This run uses the IHP SG13G2 PDK with a modified .lib file. The gates' delay, capacitance and power values were changed, so the results differ from those of the original IHP SG13G2. The other PDK files (.lef, .gds, wire RC) are unchanged.

**src/rtl/uart_fifo.sv**
```systemverilog
// uart_fifo: memory-mapped 8N1/8P1 UART with 16x oversampling, a 16-bit baud
// divider, RX/TX FIFOs, sticky error flags, loopback and a level interrupt.

// Synchronous FIFO used for both the RX and TX queues.
module uart_fifo_buf #(
  parameter int DEPTH = 8
) (
  input  logic       clk,
  input  logic       rst,
  input  logic       push_i,
  input  logic       pop_i,
  input  logic [7:0] wdata_i,
  output logic [7:0] rdata_o,
  output logic       empty_o,
  output logic       full_o
);
  localparam int AW = $clog2(DEPTH);
  localparam logic [AW:0] FULL_CNT = (AW+1)'(DEPTH);

  logic [7:0]    mem_q [DEPTH];
  logic [AW-1:0] wr_ptr_q, rd_ptr_q;
  logic [AW:0]   count_q;
  logic          do_push, do_pop;

  assign empty_o = (count_q == '0);
  assign full_o  = (count_q == FULL_CNT);
  assign rdata_o = mem_q[rd_ptr_q];
  // A pop frees the slot this cycle, so a push into a full FIFO is accepted alongside it.
  assign do_pop  = pop_i && !empty_o;
  assign do_push = push_i && (!full_o || do_pop);

  // Pointer and occupancy bookkeeping; pointers wrap naturally modulo DEPTH.
  always_ff @(posedge clk) begin
    // NOTE: sequential state uses non-blocking assignments so every flop samples pre-edge values.
    if (rst) begin
      wr_ptr_q <= '0;
      rd_ptr_q <= '0;
      count_q  <= '0;
    end else begin
      if (do_push) wr_ptr_q <= wr_ptr_q + AW'(1);
      if (do_pop)  rd_ptr_q <= rd_ptr_q + AW'(1);
      count_q <= count_q + (AW+1)'(do_push) - (AW+1)'(do_pop);
    end
  end

  // Storage array write port.
  always_ff @(posedge clk) begin
    // NOTE: the storage array is not reset; stale entries are never visible because count_q gates reads.
    if (do_push) mem_q[wr_ptr_q] <= wdata_i;
  end
endmodule

module uart_fifo #(
  parameter logic [7:0] UART_ADDRESS = 8'h00,
  parameter int         FIFO_DEPTH   = 8
) (
  input  logic       clk,
  input  logic       rst,
  input  logic [7:0] din,
  input  logic [7:0] address,
  input  logic       w_en,
  input  logic       r_en,
  output logic [7:0] dout,
  input  logic       rx,
  output logic       tx,
  output logic       irq
);
  typedef enum logic [2:0] {RX_IDLE, RX_START, RX_DATA, RX_PARITY, RX_STOP, RX_WAIT_HIGH} rx_state_t;
  typedef enum logic [2:0] {TX_IDLE, TX_START, TX_DATA, TX_PARITY, TX_STOP} tx_state_t;

  logic [15:0] baud_q, presc_q;
  logic [4:0]  cfg_q;
  logic        sync1_q, sync2_q;
  logic        overrun_q, frame_err_q, parity_err_q, irq_q;
  logic [7:0]  dout_q, rdata;
  rx_state_t   rx_state_q;
  logic [3:0]  rx_cnt_q;
  logic [2:0]  rx_bit_q;
  logic [7:0]  rx_shift_q;
  logic        rx_par_q;
  tx_state_t   tx_state_q;
  logic [3:0]  tx_cnt_q;
  logic [2:0]  tx_bit_q, tx_bit_next;
  logic [7:0]  tx_data_q;
  logic        tx_ser_q;

  // Bus decode.
  logic [7:0] offset;
  logic       in_win, wr_baud, wr_cfg, wr_status, sel_data;
  assign offset    = address - UART_ADDRESS;
  assign in_win    = (address >= UART_ADDRESS) && (offset < 8'd5);
  assign wr_baud   = w_en && in_win && (offset == 8'd0 || offset == 8'd1);
  assign wr_cfg    = w_en && in_win && (offset == 8'd2);
  assign wr_status = w_en && in_win && (offset == 8'd3);
  assign sel_data  = in_win && (offset == 8'd4);

  logic parity_en, parity_odd, rx_irq_en, tx_irq_en, loopback;
  assign {loopback, tx_irq_en, rx_irq_en, parity_odd, parity_en} = cfg_q;

  // FIFOs.
  logic       rx_push, rx_empty, rx_full, tx_pop, tx_empty, tx_full;
  logic [7:0] rx_head, tx_head;

  uart_fifo_buf #(.DEPTH(FIFO_DEPTH)) u_rx_fifo (
    .clk(clk), .rst(rst), .push_i(rx_push), .pop_i(r_en && sel_data),
    .wdata_i(rx_shift_q), .rdata_o(rx_head), .empty_o(rx_empty), .full_o(rx_full)
  );
  uart_fifo_buf #(.DEPTH(FIFO_DEPTH)) u_tx_fifo (
    .clk(clk), .rst(rst), .push_i(w_en && sel_data), .pop_i(tx_pop),
    .wdata_i(din), .rdata_o(tx_head), .empty_o(tx_empty), .full_o(tx_full)
  );

  logic tick, rx_line, tx_idle;
  assign tick    = (presc_q == baud_q);
  assign rx_line = sync2_q;
  assign tx_idle = tx_empty && (tx_state_q == TX_IDLE);
  assign tx      = loopback ? 1'b1 : tx_ser_q;
  assign dout    = dout_q;
  assign irq     = irq_q;

  // RX frame completion and error classification at the stop-bit sample.
  logic rx_stop_done, rx_par_bad, frame_set, parity_set, overrun_set;
  assign rx_stop_done = (rx_state_q == RX_STOP) && tick && (rx_cnt_q == 4'd15);
  assign rx_par_bad   = parity_en && (rx_par_q != (^rx_shift_q ^ parity_odd));
  assign rx_push      = rx_stop_done && rx_line && !rx_par_bad;
  assign frame_set    = rx_stop_done && !rx_line;
  assign parity_set   = rx_stop_done && rx_line && rx_par_bad;
  assign overrun_set  = rx_push && rx_full && !(r_en && sel_data);

  // TX pops at a tick from idle, or straight out of the stop bit for gapless back-to-back bytes.
  assign tx_pop = tick && !tx_empty &&
                  ((tx_state_q == TX_IDLE) || (tx_state_q == TX_STOP && tx_cnt_q == 4'd15));
  assign tx_bit_next = tx_bit_q + 3'd1;

  // Programmable registers: divisor and configuration.
  always_ff @(posedge clk) begin
    if (rst) begin
      baud_q <= '0;
      cfg_q  <= '0;
    end else begin
      if (wr_baud && offset == 8'd0) baud_q[7:0]  <= din;
      if (wr_baud && offset == 8'd1) baud_q[15:8] <= din;
      if (wr_cfg)                    cfg_q        <= din[4:0];
    end
  end

  // Prescaler: restarts on any divisor write and wraps on every tick.
  always_ff @(posedge clk) begin
    if (rst || wr_baud || tick) presc_q <= '0;
    else                        presc_q <= presc_q + 16'd1;
  end

  // Two-flop synchronizer; loopback feeds the serializer straight back in.
  always_ff @(posedge clk) begin
    if (rst) begin
      sync1_q <= 1'b1;
      sync2_q <= 1'b1;
    end else begin
      sync1_q <= loopback ? tx_ser_q : rx;
      sync2_q <= sync1_q;
    end
  end

  // Sticky error flags; a new event on the same cycle as a write-1-to-clear keeps the flag set.
  always_ff @(posedge clk) begin
    if (rst) begin
      overrun_q    <= 1'b0;
      frame_err_q  <= 1'b0;
      parity_err_q <= 1'b0;
    end else begin
      overrun_q    <= overrun_set | (overrun_q    & ~(wr_status & din[3]));
      frame_err_q  <= frame_set   | (frame_err_q  & ~(wr_status & din[4]));
      parity_err_q <= parity_set  | (parity_err_q & ~(wr_status & din[5]));
    end
  end

  // RX state machine: mid-bit sampling on the 16x tick.
  always_ff @(posedge clk) begin
    if (rst) begin
      rx_state_q <= RX_IDLE;
      rx_cnt_q   <= '0;
      rx_bit_q   <= '0;
      rx_shift_q <= '0;
      rx_par_q   <= 1'b0;
    end else begin
      case (rx_state_q)
        RX_IDLE: if (tick && !rx_line) begin
          rx_state_q <= RX_START;
          rx_cnt_q   <= '0;
        end
        RX_START: if (tick) begin
          if (rx_cnt_q == 4'd7) begin
            rx_state_q <= rx_line ? RX_IDLE : RX_DATA;
            rx_cnt_q   <= '0;
            rx_bit_q   <= '0;
          end else begin
            rx_cnt_q <= rx_cnt_q + 4'd1;
          end
        end
        RX_DATA: if (tick) begin
          rx_cnt_q <= rx_cnt_q + 4'd1;
          if (rx_cnt_q == 4'd15) begin
            rx_shift_q <= {rx_line, rx_shift_q[7:1]};
            rx_bit_q   <= rx_bit_q + 3'd1;
            if (rx_bit_q == 3'd7) rx_state_q <= parity_en ? RX_PARITY : RX_STOP;
          end
        end
        RX_PARITY: if (tick) begin
          rx_cnt_q <= rx_cnt_q + 4'd1;
          if (rx_cnt_q == 4'd15) begin
            rx_par_q   <= rx_line;
            rx_state_q <= RX_STOP;
          end
        end
        RX_STOP: if (tick) begin
          rx_cnt_q <= rx_cnt_q + 4'd1;
          if (rx_cnt_q == 4'd15) rx_state_q <= rx_line ? RX_IDLE : RX_WAIT_HIGH;
        end
        RX_WAIT_HIGH: if (rx_line) rx_state_q <= RX_IDLE;
        default: rx_state_q <= RX_IDLE;
      endcase
    end
  end

  // TX state machine: each bit held for 16 ticks, serializer output registered.
  always_ff @(posedge clk) begin
    if (rst) begin
      tx_state_q <= TX_IDLE;
      tx_cnt_q   <= '0;
      tx_bit_q   <= '0;
      tx_data_q  <= '0;
      tx_ser_q   <= 1'b1;
    end else begin
      case (tx_state_q)
        TX_IDLE: if (tx_pop) begin
          tx_data_q  <= tx_head;
          tx_ser_q   <= 1'b0;
          tx_cnt_q   <= '0;
          tx_state_q <= TX_START;
        end
        TX_START: if (tick) begin
          tx_cnt_q <= tx_cnt_q + 4'd1;
          if (tx_cnt_q == 4'd15) begin
            tx_ser_q   <= tx_data_q[0];
            tx_bit_q   <= '0;
            tx_state_q <= TX_DATA;
          end
        end
        TX_DATA: if (tick) begin
          tx_cnt_q <= tx_cnt_q + 4'd1;
          if (tx_cnt_q == 4'd15) begin
            if (tx_bit_q != 3'd7) begin
              tx_bit_q <= tx_bit_next;
              tx_ser_q <= tx_data_q[tx_bit_next];
            end else if (parity_en) begin
              tx_ser_q   <= ^tx_data_q ^ parity_odd;
              tx_state_q <= TX_PARITY;
            end else begin
              tx_ser_q   <= 1'b1;
              tx_state_q <= TX_STOP;
            end
          end
        end
        TX_PARITY: if (tick) begin
          tx_cnt_q <= tx_cnt_q + 4'd1;
          if (tx_cnt_q == 4'd15) begin
            tx_ser_q   <= 1'b1;
            tx_state_q <= TX_STOP;
          end
        end
        TX_STOP: if (tick) begin
          tx_cnt_q <= tx_cnt_q + 4'd1;
          if (tx_cnt_q == 4'd15) begin
            if (tx_pop) begin
              tx_data_q  <= tx_head;
              tx_ser_q   <= 1'b0;
              tx_state_q <= TX_START;
            end else begin
              tx_state_q <= TX_IDLE;
            end
          end
        end
        default: tx_state_q <= TX_IDLE;
      endcase
    end
  end

  // Read-data mux; unmapped offsets and an empty RX FIFO read as zero.
  always_comb begin
    // NOTE: default assignment first so no path leaves rdata unassigned (no latch).
    rdata = 8'h00;
    if (in_win) begin
      case (offset)
        8'd0:    rdata = baud_q[7:0];
        8'd1:    rdata = baud_q[15:8];
        8'd2:    rdata = {3'b000, cfg_q};
        8'd3:    rdata = {2'b00, parity_err_q, frame_err_q, overrun_q, tx_idle, !tx_full, !rx_empty};
        8'd4:    rdata = rx_empty ? 8'h00 : rx_head;
        default: rdata = 8'h00;
      endcase
    end
  end

  // Registered read data and interrupt.
  always_ff @(posedge clk) begin
    if (rst) begin
      dout_q <= '0;
      irq_q  <= 1'b0;
    end else begin
      if (r_en) dout_q <= rdata;
      irq_q <= (rx_irq_en && !rx_empty) || (tx_irq_en && tx_idle);
    end
  end
endmodule

```
**config.mk**
```make
export PLATFORM = ihp-sg13g2
export DESIGN_NAME = uart_fifo
export DESIGN_NICKNAME = d
export VERILOG_FILES = /design/src/rtl/uart_fifo.sv
export SDC_FILE = /design/constraint.sdc
export NUM_CORES = 1
export LEC_CHECK = 0
export BUFFER_PORTS_ARGS = -buffer_cell sg13g2_buf_2
export CORE_MARGIN = 20
export CORE_UTILIZATION = 57
export CTS_BUF_LIST = sg13g2_buf_8
export CTS_CLUSTER_SIZE = 5
export DETAILED_ROUTE_END_ITERATION = 16
export GPL_ROUTABILITY_DRIVEN = 0
export GPL_TIMING_DRIVEN = 0
export LIB_FILES = /design/modified/sg13g2_stdcell_typ_1p20V_25C.lib
export PLACE_DENSITY = 0.87
export SYNTH_ARGS = -nofsm -noshare
export SYNTH_HDL_FRONTEND = slang
export SYNTH_SLANG_ARGS = --single-unit
```
**constraint.sdc**
```tcl
create_clock -name clk -period 1.41 [get_ports clk]
set_input_delay 0.141 -clock clk [delete_from_list [all_inputs] [get_ports clk]]
set_output_delay 0.141 -clock clk [all_outputs]
set_load 0.02 [all_outputs]
```
**ihp-sg13g2_excerpts/config.mk**
```make
# Some lines of ihp-sg13g2/config.mk
# A value set with ?= is a default, which the design's own settings replace.
export DONT_USE_CELLS += \
sg13g2_lgcp_1 \
sg13g2_sighold \
sg13g2_slgcp_1 \
sg13g2_dfrbp_2
export CORE_MARGIN ?= 17.5
export PLACE_DENSITY ?= 0.65
export MIN_ROUTING_LAYER    ?= Metal2
export MAX_ROUTING_LAYER    ?= Metal5
```
**ihp-sg13g2_excerpts/tech.lef**
```lef
# Some lines of ihp-sg13g2/lef/sg13g2_tech.lef
LAYER Metal1
  TYPE ROUTING ;
  DIRECTION HORIZONTAL ;
  PITCH 0.42 ;
  WIDTH 0.16 ;
END Metal1
LAYER Metal2
  TYPE ROUTING ;
  DIRECTION VERTICAL ;
  PITCH 0.48 ;
  WIDTH 0.20 ;
END Metal2
LAYER Metal3
  TYPE ROUTING ;
  DIRECTION HORIZONTAL ;
  PITCH 0.42 ;
  WIDTH 0.20 ;
END Metal3
LAYER Metal4
  TYPE ROUTING ;
  DIRECTION VERTICAL ;
  PITCH 0.48 ;
  WIDTH 0.20 ;
END Metal4
LAYER Metal5
  TYPE ROUTING ;
  DIRECTION HORIZONTAL ;
  PITCH 0.42 ;
  WIDTH 0.20 ;
END Metal5
# Some lines of ihp-sg13g2/lef/sg13g2_stdcell.lef
SITE CoreSite
  CLASS CORE ;
  SIZE 0.48 BY 3.78 ;
END CoreSite
```
**ihp-sg13g2_excerpts/setRC.tcl**
```tcl
# Some lines of ihp-sg13g2/setRC.tcl
# Resistance in kohm and capacitance in pF, per um of wire. Final timing uses extracted values instead.
set_layer_rc -layer Metal2 -resistance 2.53519E-03 -capacitance 1.69121E-04
set_layer_rc -layer Metal3 -resistance 1.54329E-03 -capacitance 1.82832E-04
set_layer_rc -layer Metal4 -resistance 6.31424E-04 -capacitance 1.66454E-04
set_layer_rc -layer Metal5 -resistance 6.84051E-04 -capacitance 8.57431E-05
set_wire_rc -signal -resistance 2.07259E-03 -capacitance 1.73072E-04
set_wire_rc -clock -resistance 2.48603E-03 -capacitance 1.44812E-04
```
**ihp-sg13g2_excerpts/modified/cells.lib**
```liberty
/* modified .lib: these are not the original PDK's values */
/* Excerpt of the modified library that the flow read. It holds, for a selection of cell families,
   the type with the most instances after synthesis of the first run. Some cells of the worst setup
   path after synthesis of the first run are included. Delay tables are given for some arcs of that
   path, cut to the rows and columns near its slews and loads. Of an arc's conditions, only those
   that set its delay on the path are kept. Further tables are examples, with their first few index
   points only. Other cells, attributes and tables are omitted. */
/* /design/modified/sg13g2_stdcell_typ_1p20V_25C.lib (modified) */
library (sg13g2_stdcell_typ_1p20V_25C) {
  delay_model : table_lookup;
  capacitive_load_unit (1,pf);
  leakage_power_unit : "1pW";
  time_unit : "1ns";
  voltage_unit : "1V";
  nom_voltage : 1.2;
  power_lut_template (POWER_7x7ds1) {
    variable_1 : input_transition_time;
    variable_2 : total_output_net_capacitance;
  }
  lu_table_template (TIMING_DELAY_7x7ds1) {
    variable_1 : input_net_transition;
    variable_2 : total_output_net_capacitance;
  }
  power_lut_template (passive_POWER_7x1ds1) {
    variable_1 : input_transition_time;
  }
  cell (sg13g2_a21oi_1) {
    area : 9.072;
    cell_leakage_power : 81.2787;
    pin (Y) {
      direction : "output";
      function : "!((A1*A2)+B1)";
      timing () {
        related_pin : "A1";
        timing_sense : negative_unate;
        timing_type : combinational;
        cell_rise (TIMING_DELAY_7x7ds1) {
          index_1 ("0.0186, 0.0966, 0.174");
          index_2 ("0.001, 0.0234, 0.039");
          values ( \
            "0.0558231, 0.212657, 0.319796", \
            "0.0864509, 0.251283, 0.358927", \
            "0.103217, 0.283758, 0.392771" \
          );
        }
      }
    }
    pin (A1) {
      direction : "input";
      capacitance : 0.0030742;
    }
    pin (A2) {
      direction : "input";
      capacitance : 0.00311048;
    }
    pin (B1) {
      direction : "input";
      capacitance : 0.00293586;
    }
  }
  cell (sg13g2_and2_1) {
    area : 9.072;
    cell_leakage_power : 71.5572;
    pin (X) {
      direction : "output";
      function : "(A*B)";
    }
    pin (A) {
      direction : "input";
      capacitance : 0.00335618;
    }
    pin (B) {
      direction : "input";
      capacitance : 0.00334768;
    }
  }
  cell (sg13g2_and4_1) {
    area : 14.5152;
    pin (X) {
      direction : "output";
      function : "(A*B*C*D)";
      timing () {
        related_pin : "B";
        timing_sense : positive_unate;
        timing_type : combinational;
        cell_rise (TIMING_DELAY_7x7ds1) {
          index_1 ("0.0966, 0.174, 0.3294");
          index_2 ("0.001, 0.0234");
          values ( \
            "0.108362, 0.165976", \
            "0.124586, 0.183209", \
            "0.14979, 0.210449" \
          );
        }
      }
    }
    pin (A) {
      direction : "input";
      capacitance : 0.0031281;
    }
    pin (B) {
      direction : "input";
      capacitance : 0.00329444;
    }
    pin (C) {
      direction : "input";
      capacitance : 0.00328837;
    }
    pin (D) {
      direction : "input";
      capacitance : 0.00329888;
    }
  }
  cell (sg13g2_buf_1) {
    area : 7.2576;
    cell_leakage_power : 82.7377;
    pin (X) {
      direction : "output";
      function : "A";
    }
    pin (A) {
      direction : "input";
      capacitance : 0.00262553;
    }
  }
  cell (sg13g2_buf_8) {
    area : 23.5872;
    pin (X) {
      direction : "output";
      function : "A";
      timing () {
        related_pin : "A";
        timing_sense : positive_unate;
        timing_type : combinational;
        cell_fall (TIMING_DELAY_7x7ds1) {
          index_1 ("0.0186, 0.0966");
          index_2 ("0.001, 0.1872, 0.312");
          values ( \
            "0.0523239, 0.106725, 0.136371", \
            "0.0831643, 0.138569, 0.168265" \
          );
        }
      }
    }
    pin (A) {
      direction : "input";
      capacitance : 0.0099363;
    }
  }
  cell (sg13g2_dfrbpq_1) {
    area : 48.9888;
    cell_leakage_power : 469.675;
    pin (Q) {
      direction : "output";
      function : "IQ";
      timing () {
        related_pin : "CLK";
        timing_sense : non_unate;
        timing_type : rising_edge;
        cell_fall (TIMING_DELAY_7x7ds1) {
          index_1 ("0.0186, 0.0966");
          index_2 ("0.001, 0.0234");
          values ( \
            "0.0987424, 0.133836", \
            "0.122812, 0.157986" \
          );
        }
      }
    }
    pin (CLK) {
      direction : "input";
      capacitance : 0.00307434;
      internal_power () {
        rise_power (passive_POWER_7x1ds1) {
          index_1 ("0.0186, 0.0966");
          values ( \
            "0.00806416, 0.00778216" \
          );
        }
      }
    }
    pin (D) {
      direction : "input";
      capacitance : 0.00157578;
    }
    pin (RESET_B) {
      direction : "input";
      capacitance : 0.00564619;
    }
    ff (IQ,IQN) {
      clear : "RESET_B'";
      clocked_on : "CLK";
      next_state : "D";
    }
  }
  cell (sg13g2_inv_1) {
    area : 5.4432;
    cell_leakage_power : 32.7617;
    pin (Y) {
      direction : "output";
      function : "!(A)";
      timing () {
        related_pin : "A";
        timing_sense : negative_unate;
        timing_type : combinational;
        cell_rise (TIMING_DELAY_7x7ds1) {
          index_1 ("0.0186, 0.0966, 0.174");
          index_2 ("0.001, 0.0234, 0.039");
          values ( \
            "0.0226212, 0.0933866, 0.140951", \
            "0.0438167, 0.140117, 0.189576", \
            "0.0544052, 0.177133, 0.232361" \
          );
        }
      }
    }
    pin (A) {
      direction : "input";
      capacitance : 0.00361299;
    }
  }
  cell (sg13g2_mux2_1) {
    area : 18.144;
    cell_leakage_power : 108.389;
    pin (X) {
      direction : "output";
      function : "(!S*A0)+(S*A1)";
      timing () {
        related_pin : "S";
        timing_sense : negative_unate;
        timing_type : combinational;
        when : "(A0 * !A1)";
        cell_fall (TIMING_DELAY_7x7ds1) {
          index_1 ("0.0186, 0.0966");
          index_2 ("0.001, 0.0234");
          values ( \
            "0.1095, 0.1617", \
            "0.135874, 0.188018" \
          );
        }
      }
      internal_power () {
        related_pin : "S";
        rise_power (POWER_7x7ds1) {
          index_1 ("0.0186, 0.0966");
          index_2 ("0.001, 0.0234, 0.039");
          values ( \
            "0.00626297, 0.00652559, 0.00654456", \
            "0.00619995, 0.00644924, 0.00648954" \
          );
        }
      }
    }
    pin (A0) {
      direction : "input";
      capacitance : 0.00336447;
    }
    pin (A1) {
      direction : "input";
      capacitance : 0.00349038;
    }
    pin (S) {
      direction : "input";
      capacitance : 0.00611088;
    }
  }
  cell (sg13g2_nand2_1) {
    area : 7.2576;
    cell_leakage_power : 54.4346;
    pin (Y) {
      direction : "output";
      function : "!(A*B)";
      internal_power () {
        related_pin : "B";
        rise_power (POWER_7x7ds1) {
          index_1 ("0.0186, 0.0966, 0.174");
          index_2 ("0.001, 0.0234, 0.039");
          values ( \
            "0.00149616, 0.00160932, 0.00159039", \
            "0.00137915, 0.00150491, 0.00150889", \
            "0.00146838, 0.00145761, 0.00148607" \
          );
        }
      }
    }
    pin (A) {
      direction : "input";
      capacitance : 0.00285707;
    }
    pin (B) {
      direction : "input";
      capacitance : 0.00294834;
    }
  }
  cell (sg13g2_nand4_1) {
    area : 10.8864;
    pin (Y) {
      direction : "output";
      function : "!(A*B*C*D)";
      timing () {
        related_pin : "D";
        timing_sense : negative_unate;
        timing_type : combinational;
        cell_fall (TIMING_DELAY_7x7ds1) {
          index_1 ("0.0186, 0.0966, 0.174");
          index_2 ("0.001, 0.0234, 0.039");
          values ( \
            "0.0887632, 0.279152, 0.41028", \
            "0.11641, 0.310284, 0.441798", \
            "0.135355, 0.335377, 0.467466" \
          );
        }
      }
    }
    pin (A) {
      direction : "input";
      capacitance : 0.00284232;
    }
    pin (B) {
      direction : "input";
      capacitance : 0.00298024;
    }
    pin (C) {
      direction : "input";
      capacitance : 0.00299878;
    }
    pin (D) {
      direction : "input";
      capacitance : 0.00296935;
    }
  }
  cell (sg13g2_nor2_1) {
    area : 7.2576;
    cell_leakage_power : 52.2418;
    pin (Y) {
      direction : "output";
      function : "!(A+B)";
    }
    pin (A) {
      direction : "input";
      capacitance : 0.00316231;
    }
    pin (B) {
      direction : "input";
      capacitance : 0.00303582;
    }
  }
  cell (sg13g2_nor4_2) {
    area : 21.7728;
    pin (Y) {
      direction : "output";
      function : "!(A+B+C+D)";
      timing () {
        related_pin : "B";
        timing_sense : negative_unate;
        timing_type : combinational;
        cell_rise (TIMING_DELAY_7x7ds1) {
          index_1 ("0.0186, 0.0966");
          index_2 ("0.001, 0.0468");
          values ( \
            "0.104274, 0.373585", \
            "0.129137, 0.39975" \
          );
        }
      }
    }
    pin (A) {
      direction : "input";
      capacitance : 0.00598924;
    }
    pin (B) {
      direction : "input";
      capacitance : 0.00594585;
    }
    pin (C) {
      direction : "input";
      capacitance : 0.00589894;
    }
    pin (D) {
      direction : "input";
      capacitance : 0.00575533;
    }
  }
  cell (sg13g2_o21ai_1) {
    area : 9.072;
    cell_leakage_power : 53.1888;
    pin (Y) {
      direction : "output";
      function : "!((A1+A2)*B1)";
      timing () {
        related_pin : "A1";
        timing_sense : negative_unate;
        timing_type : combinational;
        cell_rise (TIMING_DELAY_7x7ds1) {
          index_1 ("0.0186, 0.0966");
          index_2 ("0.001, 0.0234");
          values ( \
            "0.0768677, 0.257171", \
            "0.109651, 0.294437" \
          );
        }
      }
    }
    pin (A1) {
      direction : "input";
      capacitance : 0.00337155;
    }
    pin (A2) {
      direction : "input";
      capacitance : 0.0033406;
    }
    pin (B1) {
      direction : "input";
      capacitance : 0.00320963;
    }
  }
  cell (sg13g2_or3_1) {
    area : 12.7008;
    cell_leakage_power : 70.7153;
    pin (X) {
      direction : "output";
      function : "(A+B+C)";
      timing () {
        related_pin : "A";
        timing_sense : positive_unate;
        timing_type : combinational;
        cell_rise (TIMING_DELAY_7x7ds1) {
          index_1 ("0.0186, 0.0966, 0.174");
          index_2 ("0.001, 0.0234, 0.039");
          values ( \
            "0.0471262, 0.0965038, 0.128412", \
            "0.0769727, 0.126638, 0.158517", \
            "0.0972645, 0.147727, 0.179579" \
          );
        }
      }
    }
    pin (A) {
      direction : "input";
      capacitance : 0.00282771;
    }
    pin (B) {
      direction : "input";
      capacitance : 0.00275512;
    }
    pin (C) {
      direction : "input";
      capacitance : 0.00261936;
    }
  }
  cell (sg13g2_tiehi) {
    area : 7.2576;
    cell_leakage_power : 30.1944;
    pin (L_HI) {
      direction : "output";
      function : "1";
    }
  }
  cell (sg13g2_xor2_1) {
    area : 14.5152;
    cell_leakage_power : 81.3195;
    pin (X) {
      direction : "output";
      function : "(A^B)";
      timing () {
        related_pin : "B";
        timing_sense : positive_unate;
        timing_type : combinational;
        when : "!A";
        cell_fall (TIMING_DELAY_7x7ds1) {
          index_1 ("0.0186, 0.0966");
          index_2 ("0.001, 0.0234, 0.039");
          values ( \
            "0.0566751, 0.0993132, 0.123947", \
            "0.0785246, 0.122174, 0.147018" \
          );
        }
      }
    }
    pin (A) {
      direction : "input";
      capacitance : 0.00798593;
    }
    pin (B) {
      direction : "input";
      capacitance : 0.0071385;
    }
  }
}
```
Results with the modified .lib:
# The excerpt's cells in the synthesized netlist of the first run
[synth_cells_by_type]
columns = ["cell", "count", "total_area_um2"]
rows = [
  ["dfrbpq_1", 243, 11904.3],
  ["mux2_1", 152, 2757.9],
  ["nand2_1", 104, 754.8],
  ["nor2_1", 76, 551.6],
  ["buf_1", 71, 515.3],
  ["a21oi_1", 70, 635.0],
  ["o21ai_1", 46, 417.3],
  ["xor2_1", 33, 479.0],
  ["inv_1", 26, 141.5],
  ["and2_1", 20, 181.4],
  ["nand4_1", 15, 163.3],
  ["or3_1", 10, 127.0],
  ["nor4_2", 6, 130.6],
  ["and4_1", 4, 58.1],
  ["buf_8", 2, 47.2],
  ["tiehi", 1, 7.3],
  ["types not in the excerpt (24)", 224, 3474.0],
  ["total", 1103, 22345.6],
]

# Slew, load and delay along the worst setup path after synthesis of the first run
# No wires, ideal clock.
[synth_launch]
kind = "register to register"
launch_clk_at_ns = 0.0000
[synth_path_arcs]
columns = ["cell", "arc", "edges", "input_transition_ns", "load_cap_pF", "cell_delay_ns"]
rows = [
  ["dfrbpq_1", "CLK -> Q", "rise -> fall", 0.0000, 0.0098, 0.1067],
  ["buf_8", "A -> X", "fall -> fall", 0.0254, 0.0261, 0.0624],
  ["xor2_1", "B -> X", "fall -> fall", 0.0212, 0.0060, 0.0669],
  ["nor4_2", "B -> Y", "fall -> rise", 0.0401, 0.0064, 0.1430],
  ["and4_1", "B -> X", "rise -> rise", 0.1153, 0.0031, 0.1177],
  ["buf_2", "A -> X", "rise -> rise", 0.0279, 0.0245, 0.0801],
  ["and4_1", "A -> X", "rise -> rise", 0.0505, 0.0045, 0.0959],
  ["buf_4", "A -> X", "rise -> rise", 0.0311, 0.0185, 0.0763],
  ["nand4_1", "D -> Y", "rise -> fall", 0.0301, 0.0123, 0.1889],
  ["nor3_1", "C -> Y", "fall -> rise", 0.1851, 0.0031, 0.1164],
  ["buf_2", "A -> X", "rise -> rise", 0.1022, 0.0493, 0.1412],
  ["mux2_1", "S -> X", "rise -> fall", 0.0910, 0.0016, 0.1354],
]
[synth_capture]
t_arrival_ns = 1.3308
required_time_ns = 1.3332
path_slack_ns = 0.0024

Results with the modified .lib:
==> impl_metrics.env, run 1 <==
export IMPL_io_buffer_count=25
export IMPL_drive_gt1_share_pct=14.1
export IMPL_crit_end="u_tx_fifo.mem_q[4][4]"
export IMPL_status="finished with violations"
export IMPL_cts_made_buffers=58
export IMPL_num_io_pins=31
export IMPL_setup_viol=127
export IMPL_startpoint="baud_q[11]"
export IMPL_nets=1558
export IMPL_worst_endpoint_required_ns=1.58
export IMPL_drv_fanout=0
export IMPL_dieArea_mm2=0.0566
export IMPL_setup_ws_ns=-0.108
export IMPL_layout_commonest_cell="tiehi"
export IMPL_drt_antenna_violating_nets=0
export IMPL_drv_cap=0
export IMPL_core_area_mm2=0.0381
export IMPL_drt_iter0_drc=681
export IMPL_yosysWarnings=1
export IMPL_nWellTaps=0
export IMPL_hold_viol_final=0
export IMPL_clock_latency_ns=0.25
export IMPL_rsz0062_at_grt="yes"
export IMPL_fin_crit_sh_pct=108
export IMPL_cp_depth=12
export IMPL_path_cells="xor2_1, nor4_2, and4_1, buf_8, buf_8, buf_8, a21oi_2, buf_1, or3_2, nor3_2, buf_8, mux2_1"
export IMPL_synth_avg_cell_area_um2=20.3
export IMPL_wl_per_cell_um=29.0
export IMPL_num_rows=51
export IMPL_path_common_cell="buf_8"
export IMPL_grt_first_pass_wirelength_mm=66.2
export IMPL_wl_mm=44.8
export IMPL_r2r_start="baud_q[11]"
export IMPL_crit_buf_inv=5
export IMPL_vias=9410
export IMPL_synthesis_area_mm2=0.0223
export IMPL_clockBufferDepth=3
export IMPL_initial_core_util_pct=58.6
export IMPL_first_pass_iters=4
export IMPL_h_tree_depth=3
export IMPL_power_density_mw_per_mm2=529
export IMPL_cp_top_family="simple AND/OR/NAND/NOR gates"
export IMPL_placedCellCount=1421
export IMPL_crit_path_end_kind="register"
export IMPL_grt_max_degree=9
export IMPL_tritoncts="built"
export IMPL_hold_class="primary input to register"
export IMPL_grt_overflow=0
export IMPL_slew_violations=0
export IMPL_hpwl_mm=30.7
export IMPL_arrival_ns=1.69
export IMPL_syn_instance_count=1103
export IMPL_synth_area_leader_cell="dfrbpq_1"
export IMPL_yosysUniqueCellTypes=40
export IMPL_syn2layout_area_growth_pct=22.0
export IMPL_max_stage_delay_ns=0.17
export IMPL_ir_drop_v=0.0145
export IMPL_track_usage_pct=9.89
export IMPL_min_period_ns=1.52
export IMPL_clk_pin_slew_worst_paths_ns=0.02
export IMPL_cts_hold_buffers=0
export IMPL_die_h_um=238
export IMPL_tightest_slew_ns=0.534
export IMPL_yosys_top_cells_area="dfrbpq_1 (53%), mux2_1 (12%), mux4_1 (6.5%)"
export IMPL_clock_skew_final_ns=0.0131
export IMPL_ys_seq_elements=243
export IMPL_final_cells=1543
export IMPL_worst_path_max_fanout=8
export IMPL_leakagePower_nw=528
export IMPL_grt_pass1_vias=9447
export IMPL_r2r_end="u_tx_fifo.mem_q[4][4]"
export IMPL_layout_common_cells="tiehi (243), dfrbpq_1 (215), buf_1 (152), mux2_1 (151), nand2_1 (97)"
export IMPL_synth_top_area_share_pct=53.3
export IMPL_cts_root_buffer="buf_8"
export IMPL_violations="negative setup slack"
export IMPL_place_ws_ns=-0.559
export IMPL_fmax_mhz=659
export IMPL_worstSetupPathType="register to register"
export IMPL_clock_sinks=243
export IMPL_drc=0
export IMPL_ff2ff_path_depth=12
export IMPL_via_per_inst=6.10
export IMPL_seq_area_frac_synth_pct=53.3
export IMPL_worstSetupStartpointType="register"
export IMPL_relSlewSlack_pct=78.7
export IMPL_antenna_found_initial=0
export IMPL_die_w_um=238
export IMPL_worst_path_max_delay_cell="nor4_2"
export IMPL_reg2reg_slack_ns=-0.11
export IMPL_antenna_cells=0
export IMPL_hold_ws_ns=0.0712
-- cell usage after synthesis --
cell type,number
a21o_1,3
a21oi_1,70
a21oi_2,2
a221oi_1,5
a22oi_1,14
and2_1,20
and3_1,1
and3_2,4
and4_1,4
buf_1,71
buf_16,1
buf_2,19
buf_4,3
buf_8,2
dfrbpq_1,243
inv_1,26
inv_4,1
mux2_1,152
mux4_1,38
nand2_1,104
nand2_2,1
nand2b_1,13
nand2b_2,1
nand3_1,28
nand3b_1,4
nand4_1,15
nor2_1,76
nor2_2,1
nor2b_1,23
nor3_1,20
nor3_2,1
nor4_1,2
nor4_2,6
o21ai_1,46
or2_1,10
or3_1,10
or4_1,3
tiehi,1
xnor2_1,26
xor2_1,33
-- cell families after synthesis --
| family | synth area share (%) |
|---|---|
| AO/OA/AOI/OAI | 6.01 |
| XOR/XNOR | 3.83 |
| buffers and inverters | 4.37 |
| flip-flops | 53.3 |
| multiplexers | 18.8 |
| AND/OR/NAND/NOR | 13.7 |
| other | 0.0325 |
-- registers in the layout, summed over array words and instances (netlist names), 5 cells and up, named ones only --
register	cells
u_rx_fifo.mem_q	64
u_tx_fifo.mem_q	64
rx_shift_q	8
cfg_q	5
baud_q	16
presc_q	16
dout	8
tx_data_q	8
-- how the worst min path moves through the flow --
stage | startpoint | end | slack, ns | cells past startpoint
after global placement | sync1_q | rx_line | 0.19 | 1
after detailed placement | sync1_q | rx_line | 0.19 | 1
final | din[6] | u_tx_fifo.mem_q[7][6] | 0.07 | 2
after floorplan | sync1_q | rx_line | 0.17 | 1
after CTS | din[0] | baud_q[8] | 0.04 | 3
after global routing | din[6] | u_tx_fifo.mem_q[7][6] | 0.05 | 2
-- final cells by class --
cell class | count | area (um^2)
multi-input combinational | 736 | 9600
inverter | 27 | 154
timing repair buffer | 144 | 1320
clock inverter | 1 | 7.26
fill | 1503 | 10900
tie | 243 | 1760
buffer | 84 | 922
clock buffer | 65 | 1530
sequential | 243 | 12000
-- report_power, final --
part	switching, mW	internal [mW]
clock network	2.19	2.71
registers	0.149	7.09
logic	1.46	0.818
total	3.80	10.6
-- metal layers --
| layer | up-vias | global-route usage, % | wire length [um] |
|---|---|---|---|
| Metal1 | 4718 | - | - |
| Metal2 | 4308 | 25.7 | 24100 |
| Metal3 | 377 | 14.5 | 17900 |
| Metal4 | 7 | 0.655 | 2760 |
| Metal5 | - | 0 | 49 |
-- metrics by stage --
step	utilization (%)	total power, mW	area (um^2)	setup TNS (ns)
after floorplan	-	8.72	24100	0
after global placement	63.8	9.08	24300	-27.95
after detailed placement	64.8	9.24	24700	-55.65
after CTS	70.0	14.2	26700	-1.18
after global routing	71.5	14.9	27300	-16.74
final	71.5	14.4	27300	-7.12
-- repair_timing --
action                     in CTS  in global routing
setup buffers                  32                 40
gates resized for setup        66                 64
pin swaps                      22                 26
setup endpoints to repair     169                168
(Power assumes the default switching activity.)
==> inputs of run 2 (changes only) <==
- SYNTH_HIERARCHICAL: not set -> 1
Results with the modified .lib:
==> impl_metrics.env, run 2 <==
export IMPL_cts_made_buffers=58
export IMPL_seq_area_frac_synth_pct=52.9
export IMPL_synth_simple_area_share_pct=13.9
export IMPL_hold_ws_ns=0.0645
export IMPL_num_io_pins=31
export IMPL_yosysUniqueCellTypes=35
export IMPL_hold_class="primary input to register"
export IMPL_syn_instance_count=1084
export IMPL_intPower_mw=9.71
export IMPL_synthFlopType="dfrbpq_1"
export IMPL_seqPwrFrac_pct=55.7
export IMPL_slew_violations=0
export IMPL_status="finished with violations"
export IMPL_drv_cap=0
export IMPL_wl_metal3_mm=17.8
export IMPL_grt_pass1_vias=9521
export IMPL_drv_fanout=0
export IMPL_hold_viol_final=0
export IMPL_arrival_ns=1.87
export IMPL_nets=1533
export IMPL_synth_area_leader_cell="dfrbpq_1"
export IMPL_synthesis_area_mm2=0.0225
export IMPL_grt_overflow=0
export IMPL_wl_metal4_mm=2.21
export IMPL_core_area_mm2=0.0382
export IMPL_clk_pin_slew_worst_paths_ns=0.03
export IMPL_drt_iter0_drc=612
export IMPL_crit_path_end_kind="register"
export IMPL_cts_hold_buffers=0
export IMPL_leakagePower_nw=520
export IMPL_grt_first_pass_wirelength_mm=66.2
export IMPL_cts_root_buffer="buf_8"
export IMPL_synthTopCellsByCount="dfrbpq_1 (243), mux2_1 (173), nor2_1 (73), nand2_1 (69), a21oi_1 (64)"
export IMPL_nWellTaps=0
export IMPL_ir_drop_v=0.0106
export IMPL_dieArea_mm2=0.0570
export IMPL_clock_sinks=243
export IMPL_antenna_found_initial=0
export IMPL_io_buffer_count=29
export IMPL_track_usage_pct=9.77
export IMPL_synth_xor_area_share_pct=3.67
export IMPL_die_h_um=239
export IMPL_worstSetupStartpointType="register"
export IMPL_worst_endpoint_required_ns=1.58
export IMPL_initial_core_util_pct=58.9
export IMPL_wl_metal2_mm=23.7
export IMPL_num_rows=51
export IMPL_violations="negative setup slack"
export IMPL_fin_crit_sh_pct=121
export IMPL_yosysWarnings=5
export IMPL_clockBufferDepth=3
export IMPL_clkPwrFrac_pct=40.8
export IMPL_synth_mux_area_share_pct=20.2
export IMPL_ys_seq_elements=243
export IMPL_relSlewSlack_pct=87.9
export IMPL_syn2layout_area_growth_pct=22.6
export IMPL_layout_commonest_cell="tiehi"
export IMPL_netSwitchingFraction_pct=21.2
export IMPL_yosys_top_cells_area="dfrbpq_1 (53%), mux2_1 (14%), mux4_1 (6.3%)"
export IMPL_synth_avg_cell_area_um2=20.8
export IMPL_tightest_slew_ns=0.303
export IMPL_setup_viol=145
export IMPL_drive_gt1_share_pct=15.6
export IMPL_via_per_inst=6.15
export IMPL_wl_mm=43.8
export IMPL_clock_skew_final_ns=0.0127
export IMPL_combPwrFrac_pct=3.5
export IMPL_hpwl_mm=29.2
export IMPL_power_density_mw_per_mm2=446
export IMPL_yosysMostFrequentCell="dfrbpq_1"
export IMPL_vias=9433
export IMPL_min_period_ns=1.70
export IMPL_wl_per_cell_um=28.6
export IMPL_synth_compound_area_share_pct=5.62
export IMPL_p_sw_mw=2.62
export IMPL_synth_top_area_share_pct=52.9
export IMPL_antenna_cells=0
export IMPL_first_pass_iters=4
export IMPL_die_w_um=239
export IMPL_tritoncts="built"
export IMPL_grt_max_degree=9
export IMPL_h_tree_depth=3
export IMPL_finalSetupTns_ns=-28.89
export IMPL_worstSetupPathType="register to register"
export IMPL_synth_comb_area_leader="multiplexers"
export IMPL_clock_latency_ns=0.26
export IMPL_layout_common_cells="tiehi (243), dfrbpq_1 (217), mux2_1 (173), buf_1 (104), buf_8 (86)"
export IMPL_reg_top3="u_rx_fifo/mem_q: 64 flops, u_tx_fifo/mem_q: 64 flops"
export IMPL_drt_antenna_violating_nets=0
export IMPL_fmax_mhz=588
export IMPL_setup_ws_ns=-0.291
export IMPL_rsz0062_at_grt="yes"
export IMPL_worst_path_max_fanout=8
export IMPL_drc=0
## run 2: logic make-up after synthesis
| logic type | after synthesis |
|---|---|
| xor+xnor | 57 |
| compound gates | 131 |
| simple gates | 338 |
| flops | 243 |
| other cells | 3 |
| mux | 210 |
| buf+inv | 102 |
## run 2: path summary, 6_finish.rpt
path	start	to	slack (ns)	cells after the start
worst max-delay path	baud_q[9]	u_rx_fifo/mem_q[2][0]	-0.29	12
worst min-delay path	rst	u_rx_fifo/count_q[1]	0.06	2
worst max register to register	baud_q[9]	u_rx_fifo/mem_q[2][0]	-0.29	12
worst min register to register	sync1_q	rx_line	0.18	1
## run 2: power by group through the flow
stage	Clock, mW	Sequential (mW)	Combinational [mW]
6_report	5.03	6.87	0.429
5_1_grt	5.33	6.87	0.478
4_1_cts	5.01	6.87	0.395
3_5_place_dp	0	6.92	0.389
3_3_place_gp	0	6.91	0.357
2_1_floorplan	0	6.92	0.252
## run 2: area by class of cell
type	instances	area, um^2
buffer	61	686
clock inverter	16	88.9
inverter	31	171
multi-input combinational	736	9970
tie	243	1760
timing repair buffer	138	1450
clock buffer	65	1530
fill	1501	10600
sequential	243	12000
## run 2: worst max-delay path: stages (launching register included)
cell	delay [ns]
dfrbpq_2	0.13
xor2_1	0.08
nor4_2	0.17
buf_1	0.09
and4_2	0.15
buf_8	0.07
and4_2	0.15
and3_2	0.14
buf_8	0.08
nand2_2	0.12
nor4_2	0.13
buf_4	0.16
mux2_1	0.15
## run 2: what timing repair did
| item | in CTS | in global routing |
|---|---|---|
| setup endpoints to repair | 165 | 178 |
| resized for setup | 73 | 48 |
| setup buffers | 39 | 29 |
| cloned | 0 | 0 |
| pin swaps | 27 | 37 |
## run 2: per-stage QoR
stage          area (um^2)  utilization, %  setup WS, ns  cells  total power, mW
6_report             27600            72.2        -0.291   1533             12.3
5_1_grt              27600            72.2        -0.383   1533             12.7
4_1_cts              27300            71.4        -0.206   1519             12.3
3_5_place_dp         25000            65.5        -0.867   1410             7.31
3_3_place_gp         24600            64.4        -0.271   1353             7.27
2_1_floorplan        24400               -       -0.0427   1324             7.17
## run 2: per-layer routing
metal   share of wire (%)  global-route usage, %  vias to the layer above
Metal5              0.021                      0                        -
Metal4                5.1                  0.402                        3
Metal3                 41                   14.5                      345
Metal2                 54                   25.4                     4363
Metal1                  -                      -                     4722
==> inputs of run 3 (changes only) <==
- CORE_UTILIZATION: 57 -> 56
- CTS_BUF_LIST: sg13g2_buf_8 -> sg13g2_buf_4 sg13g2_buf_8 sg13g2_buf_16
- PLACE_DENSITY: 0.87 -> 0.86
- SETUP_SLACK_MARGIN: not set -> 0.1
Results with the modified .lib:
==> impl_metrics.env, run 3 (synthesized netlist as in run 2, its figures left out) <==
export IMPL_status="finished with violations"
export IMPL_violations="negative setup slack"
export IMPL_hold_end="u_tx_fifo/count_q[1]"
export IMPL_path_cells="buf_1, xnor2_1, xnor2_1, nand2b_1, mux2_1, and3_2, buf_8, buf_8, buf_8, nand2b_2, buf_1, nor2_2, o21ai_1, a221oi_1"
export IMPL_intPower_mw=12.0
export IMPL_whs_path_depth=2
export IMPL_h_tree_depth=3
export IMPL_clock_sinks=243
export IMPL_drc=0
export IMPL_cts_hold_buffers=0
export IMPL_clkPwrFrac_pct=51.8
export IMPL_first_pass_iters=5
export IMPL_arrival_ns=2.03
export IMPL_hold_class="primary input to register"
export IMPL_worst_path_max_delay_cell="a221oi_1"
export IMPL_cts_root_buffer="buf_8"
export IMPL_track_usage_pct=10.1
export IMPL_io_buffer_count=29
export IMPL_worst_path_max_fanout=8
export IMPL_nets=1578
export IMPL_reg_top3="u_rx_fifo/mem_q: 64 flops, u_tx_fifo/mem_q: 64 flops"
export IMPL_cp_top_family="buffers and inverters"
export IMPL_slew_violations=0
export IMPL_grt_max_degree=9
export IMPL_crit_buf_inv=5
export IMPL_grt_overflow=0
export IMPL_path_common_cell="buf_8"
export IMPL_seqPwrFrac_pct=45.0
export IMPL_ff2ff_path_depth=14
export IMPL_layout_common_cells="tiehi (243), dfrbpq_1 (222), mux2_1 (173), buf_1 (126), buf_2 (68)"
export IMPL_fin_crit_sh_pct=131
export IMPL_hold_ws_ns=0.0283
export IMPL_fmax_mhz=541
export IMPL_wl_metal4_mm=4.52
export IMPL_grt_first_pass_wirelength_mm=69.4
export IMPL_drt_antenna_violating_nets=0
export IMPL_p_sw_mw=3.28
export IMPL_syn2layout_area_growth_pct=31.2
export IMPL_reg2reg_slack_ns=-0.44
export IMPL_wl_metal3_mm=19.9
export IMPL_max_stage_delay_ns=0.22
export IMPL_hpwl_mm=29.4
export IMPL_wl_mm=50.5
export IMPL_power_density_mw_per_mm2=517
export IMPL_initial_core_util_pct=57.2
export IMPL_clock_skew_final_ns=0.0141
export IMPL_finalInstanceArea_mm2=0.0295
export IMPL_vias=10400
export IMPL_nWellTaps=0
export IMPL_clock_latency_ns=0.29
export IMPL_drt_iter0_drc=937
export IMPL_relSlewSlack_pct=86.2
export IMPL_placed_cell_area_mm2=0.0251
export IMPL_drv_cap=0
export IMPL_core_area_mm2=0.0393
export IMPL_wl_per_cell_um=32.0
export IMPL_rsz0062_at_grt="yes"
export IMPL_clockBufferDepth=3
export IMPL_worst_endpoint_required_ns=1.59
export IMPL_ir_drop_v=0.0105
export IMPL_crit_path_end_kind="register"
export IMPL_antenna_found_initial=0
export IMPL_n_fill_cell=1371
export IMPL_cts_made_buffers=58
export IMPL_die_w_um=241
export IMPL_final_cells=1578
export IMPL_grt_pass1_vias=9747
export IMPL_min_period_ns=1.85
export IMPL_worstHoldStart="rst"
export IMPL_fin_util_pct=75.1
export IMPL_worstSetupStartpointType="register"
export IMPL_hold_viol_final=0
export IMPL_worstSetupPathType="register to register"
export IMPL_num_io_pins=31
export IMPL_finalPower_mw=15.3
export IMPL_combPwrFrac_pct=3.2
export IMPL_placedCellCount=1410
export IMPL_dieArea_mm2=0.0579
export IMPL_via_per_inst=6.56
export IMPL_leakagePower_nw=540
export IMPL_die_h_um=241
export IMPL_drv_fanout=0
export IMPL_setup_viol=165
export IMPL_setup_ws_ns=-0.439
export IMPL_r2r_start="rx_shift_q[7]"
export IMPL_wl_metal2_mm=26.0
export IMPL_antenna_cells=0
export IMPL_multi_input_area_mm2=0.0100
export IMPL_tritoncts="built"
export IMPL_tightest_slew_ns=0.346
export IMPL_r2r_end="u_rx_fifo/count_q[1]"
export IMPL_layout_commonest_cell="tiehi"
export IMPL_num_rows=52
export IMPL_seq_area_mm2=0.0119
export IMPL_clk_pin_slew_worst_paths_ns=0.02
export IMPL_netSwitchingFraction_pct=21.5
export IMPL_drive_gt1_share_pct=17.0
## run 3: layer usage
metal	share of wire [%]	up-vias	GRT usage [%]
Metal5	0.19	-	0
Metal4	9.0	18	0.263
Metal3	39	668	14.9
Metal2	51	4863	26.6
Metal1	-	4801	-
## run 3: power by group through the flow
stage | combinational (mW) | clock (mW) | sequential, mW
after CTS | 0.411 | 7.83 | 6.87
after detailed placement | 0.390 | 0 | 6.92
after global routing | 0.537 | 8.17 | 6.88
after floorplan | 0.253 | 0 | 6.92
after global placement | 0.359 | 0 | 6.91
final | 0.490 | 7.91 | 6.88
## run 3: layout make-up
| cell class | count | area share, % |
|---|---|---|
| clock buffer | 65 | 9.31 |
| multi-input combinational | 736 | 33.9 |
| sequential | 243 | 40.4 |
| timing repair buffer | 173 | 6.30 |
| buffer | 71 | 3.17 |
| tie | 243 | 5.97 |
| clock inverter | 16 | 0.301 |
| inverter | 31 | 0.583 |
## run 3: per-stage QoR
| step | setup WS, ns | setup TNS [ns] |
|---|---|---|
| after floorplan | -0.0419 | -0.815 |
| after global placement | -0.262 | -22.12 |
| after detailed placement | -0.868 | -80.40 |
| after CTS | -0.246 | -21.85 |
| after global routing | -0.451 | -49.90 |
| final | -0.439 | -38.38 |
## run 3: worst max path at each step
stage,slack (ns),cells past startpoint,endpoint,startpoint
floorplan,-0.04,11,u_tx_fifo/mem_q[7][0],baud_q[10]
global placement,-0.26,12,u_tx_fifo/mem_q[7][5],u_tx_fifo/count_q[1]
detailed placement,-0.87,16,u_tx_fifo/mem_q[7][7],u_tx_fifo/count_q[1]
CTS,-0.25,15,u_tx_fifo/mem_q[3][3],presc_q[7]
global route,-0.45,14,u_rx_fifo/count_q[1],rx_shift_q[7]
finish,-0.44,14,u_rx_fifo/count_q[1],rx_shift_q[7]
## run 3: worst reg2reg max path, stage delays in order, from the launching register on
cell and delay (ns):
dfrbpq_1 0.14, buf_1 0.21, xnor2_1 0.15, xnor2_1 0.11, nand2b_1 0.12, mux2_1 0.13
and3_2 0.10, buf_8 0.07, buf_8 0.06, buf_8 0.06, nand2b_2 0.14, buf_1 0.09
nor2_2 0.05, o21ai_1 0.09, a221oi_1 0.22
## run 3: timing repair
item / 4_1_cts / 5_1_grt
hold endpoints to repair: 0 / 0
setup buffers: 52 / 36
setup endpoints to repair: 180 / 202
gates resized for setup: 77 / 70
pin swaps: 46 / 48
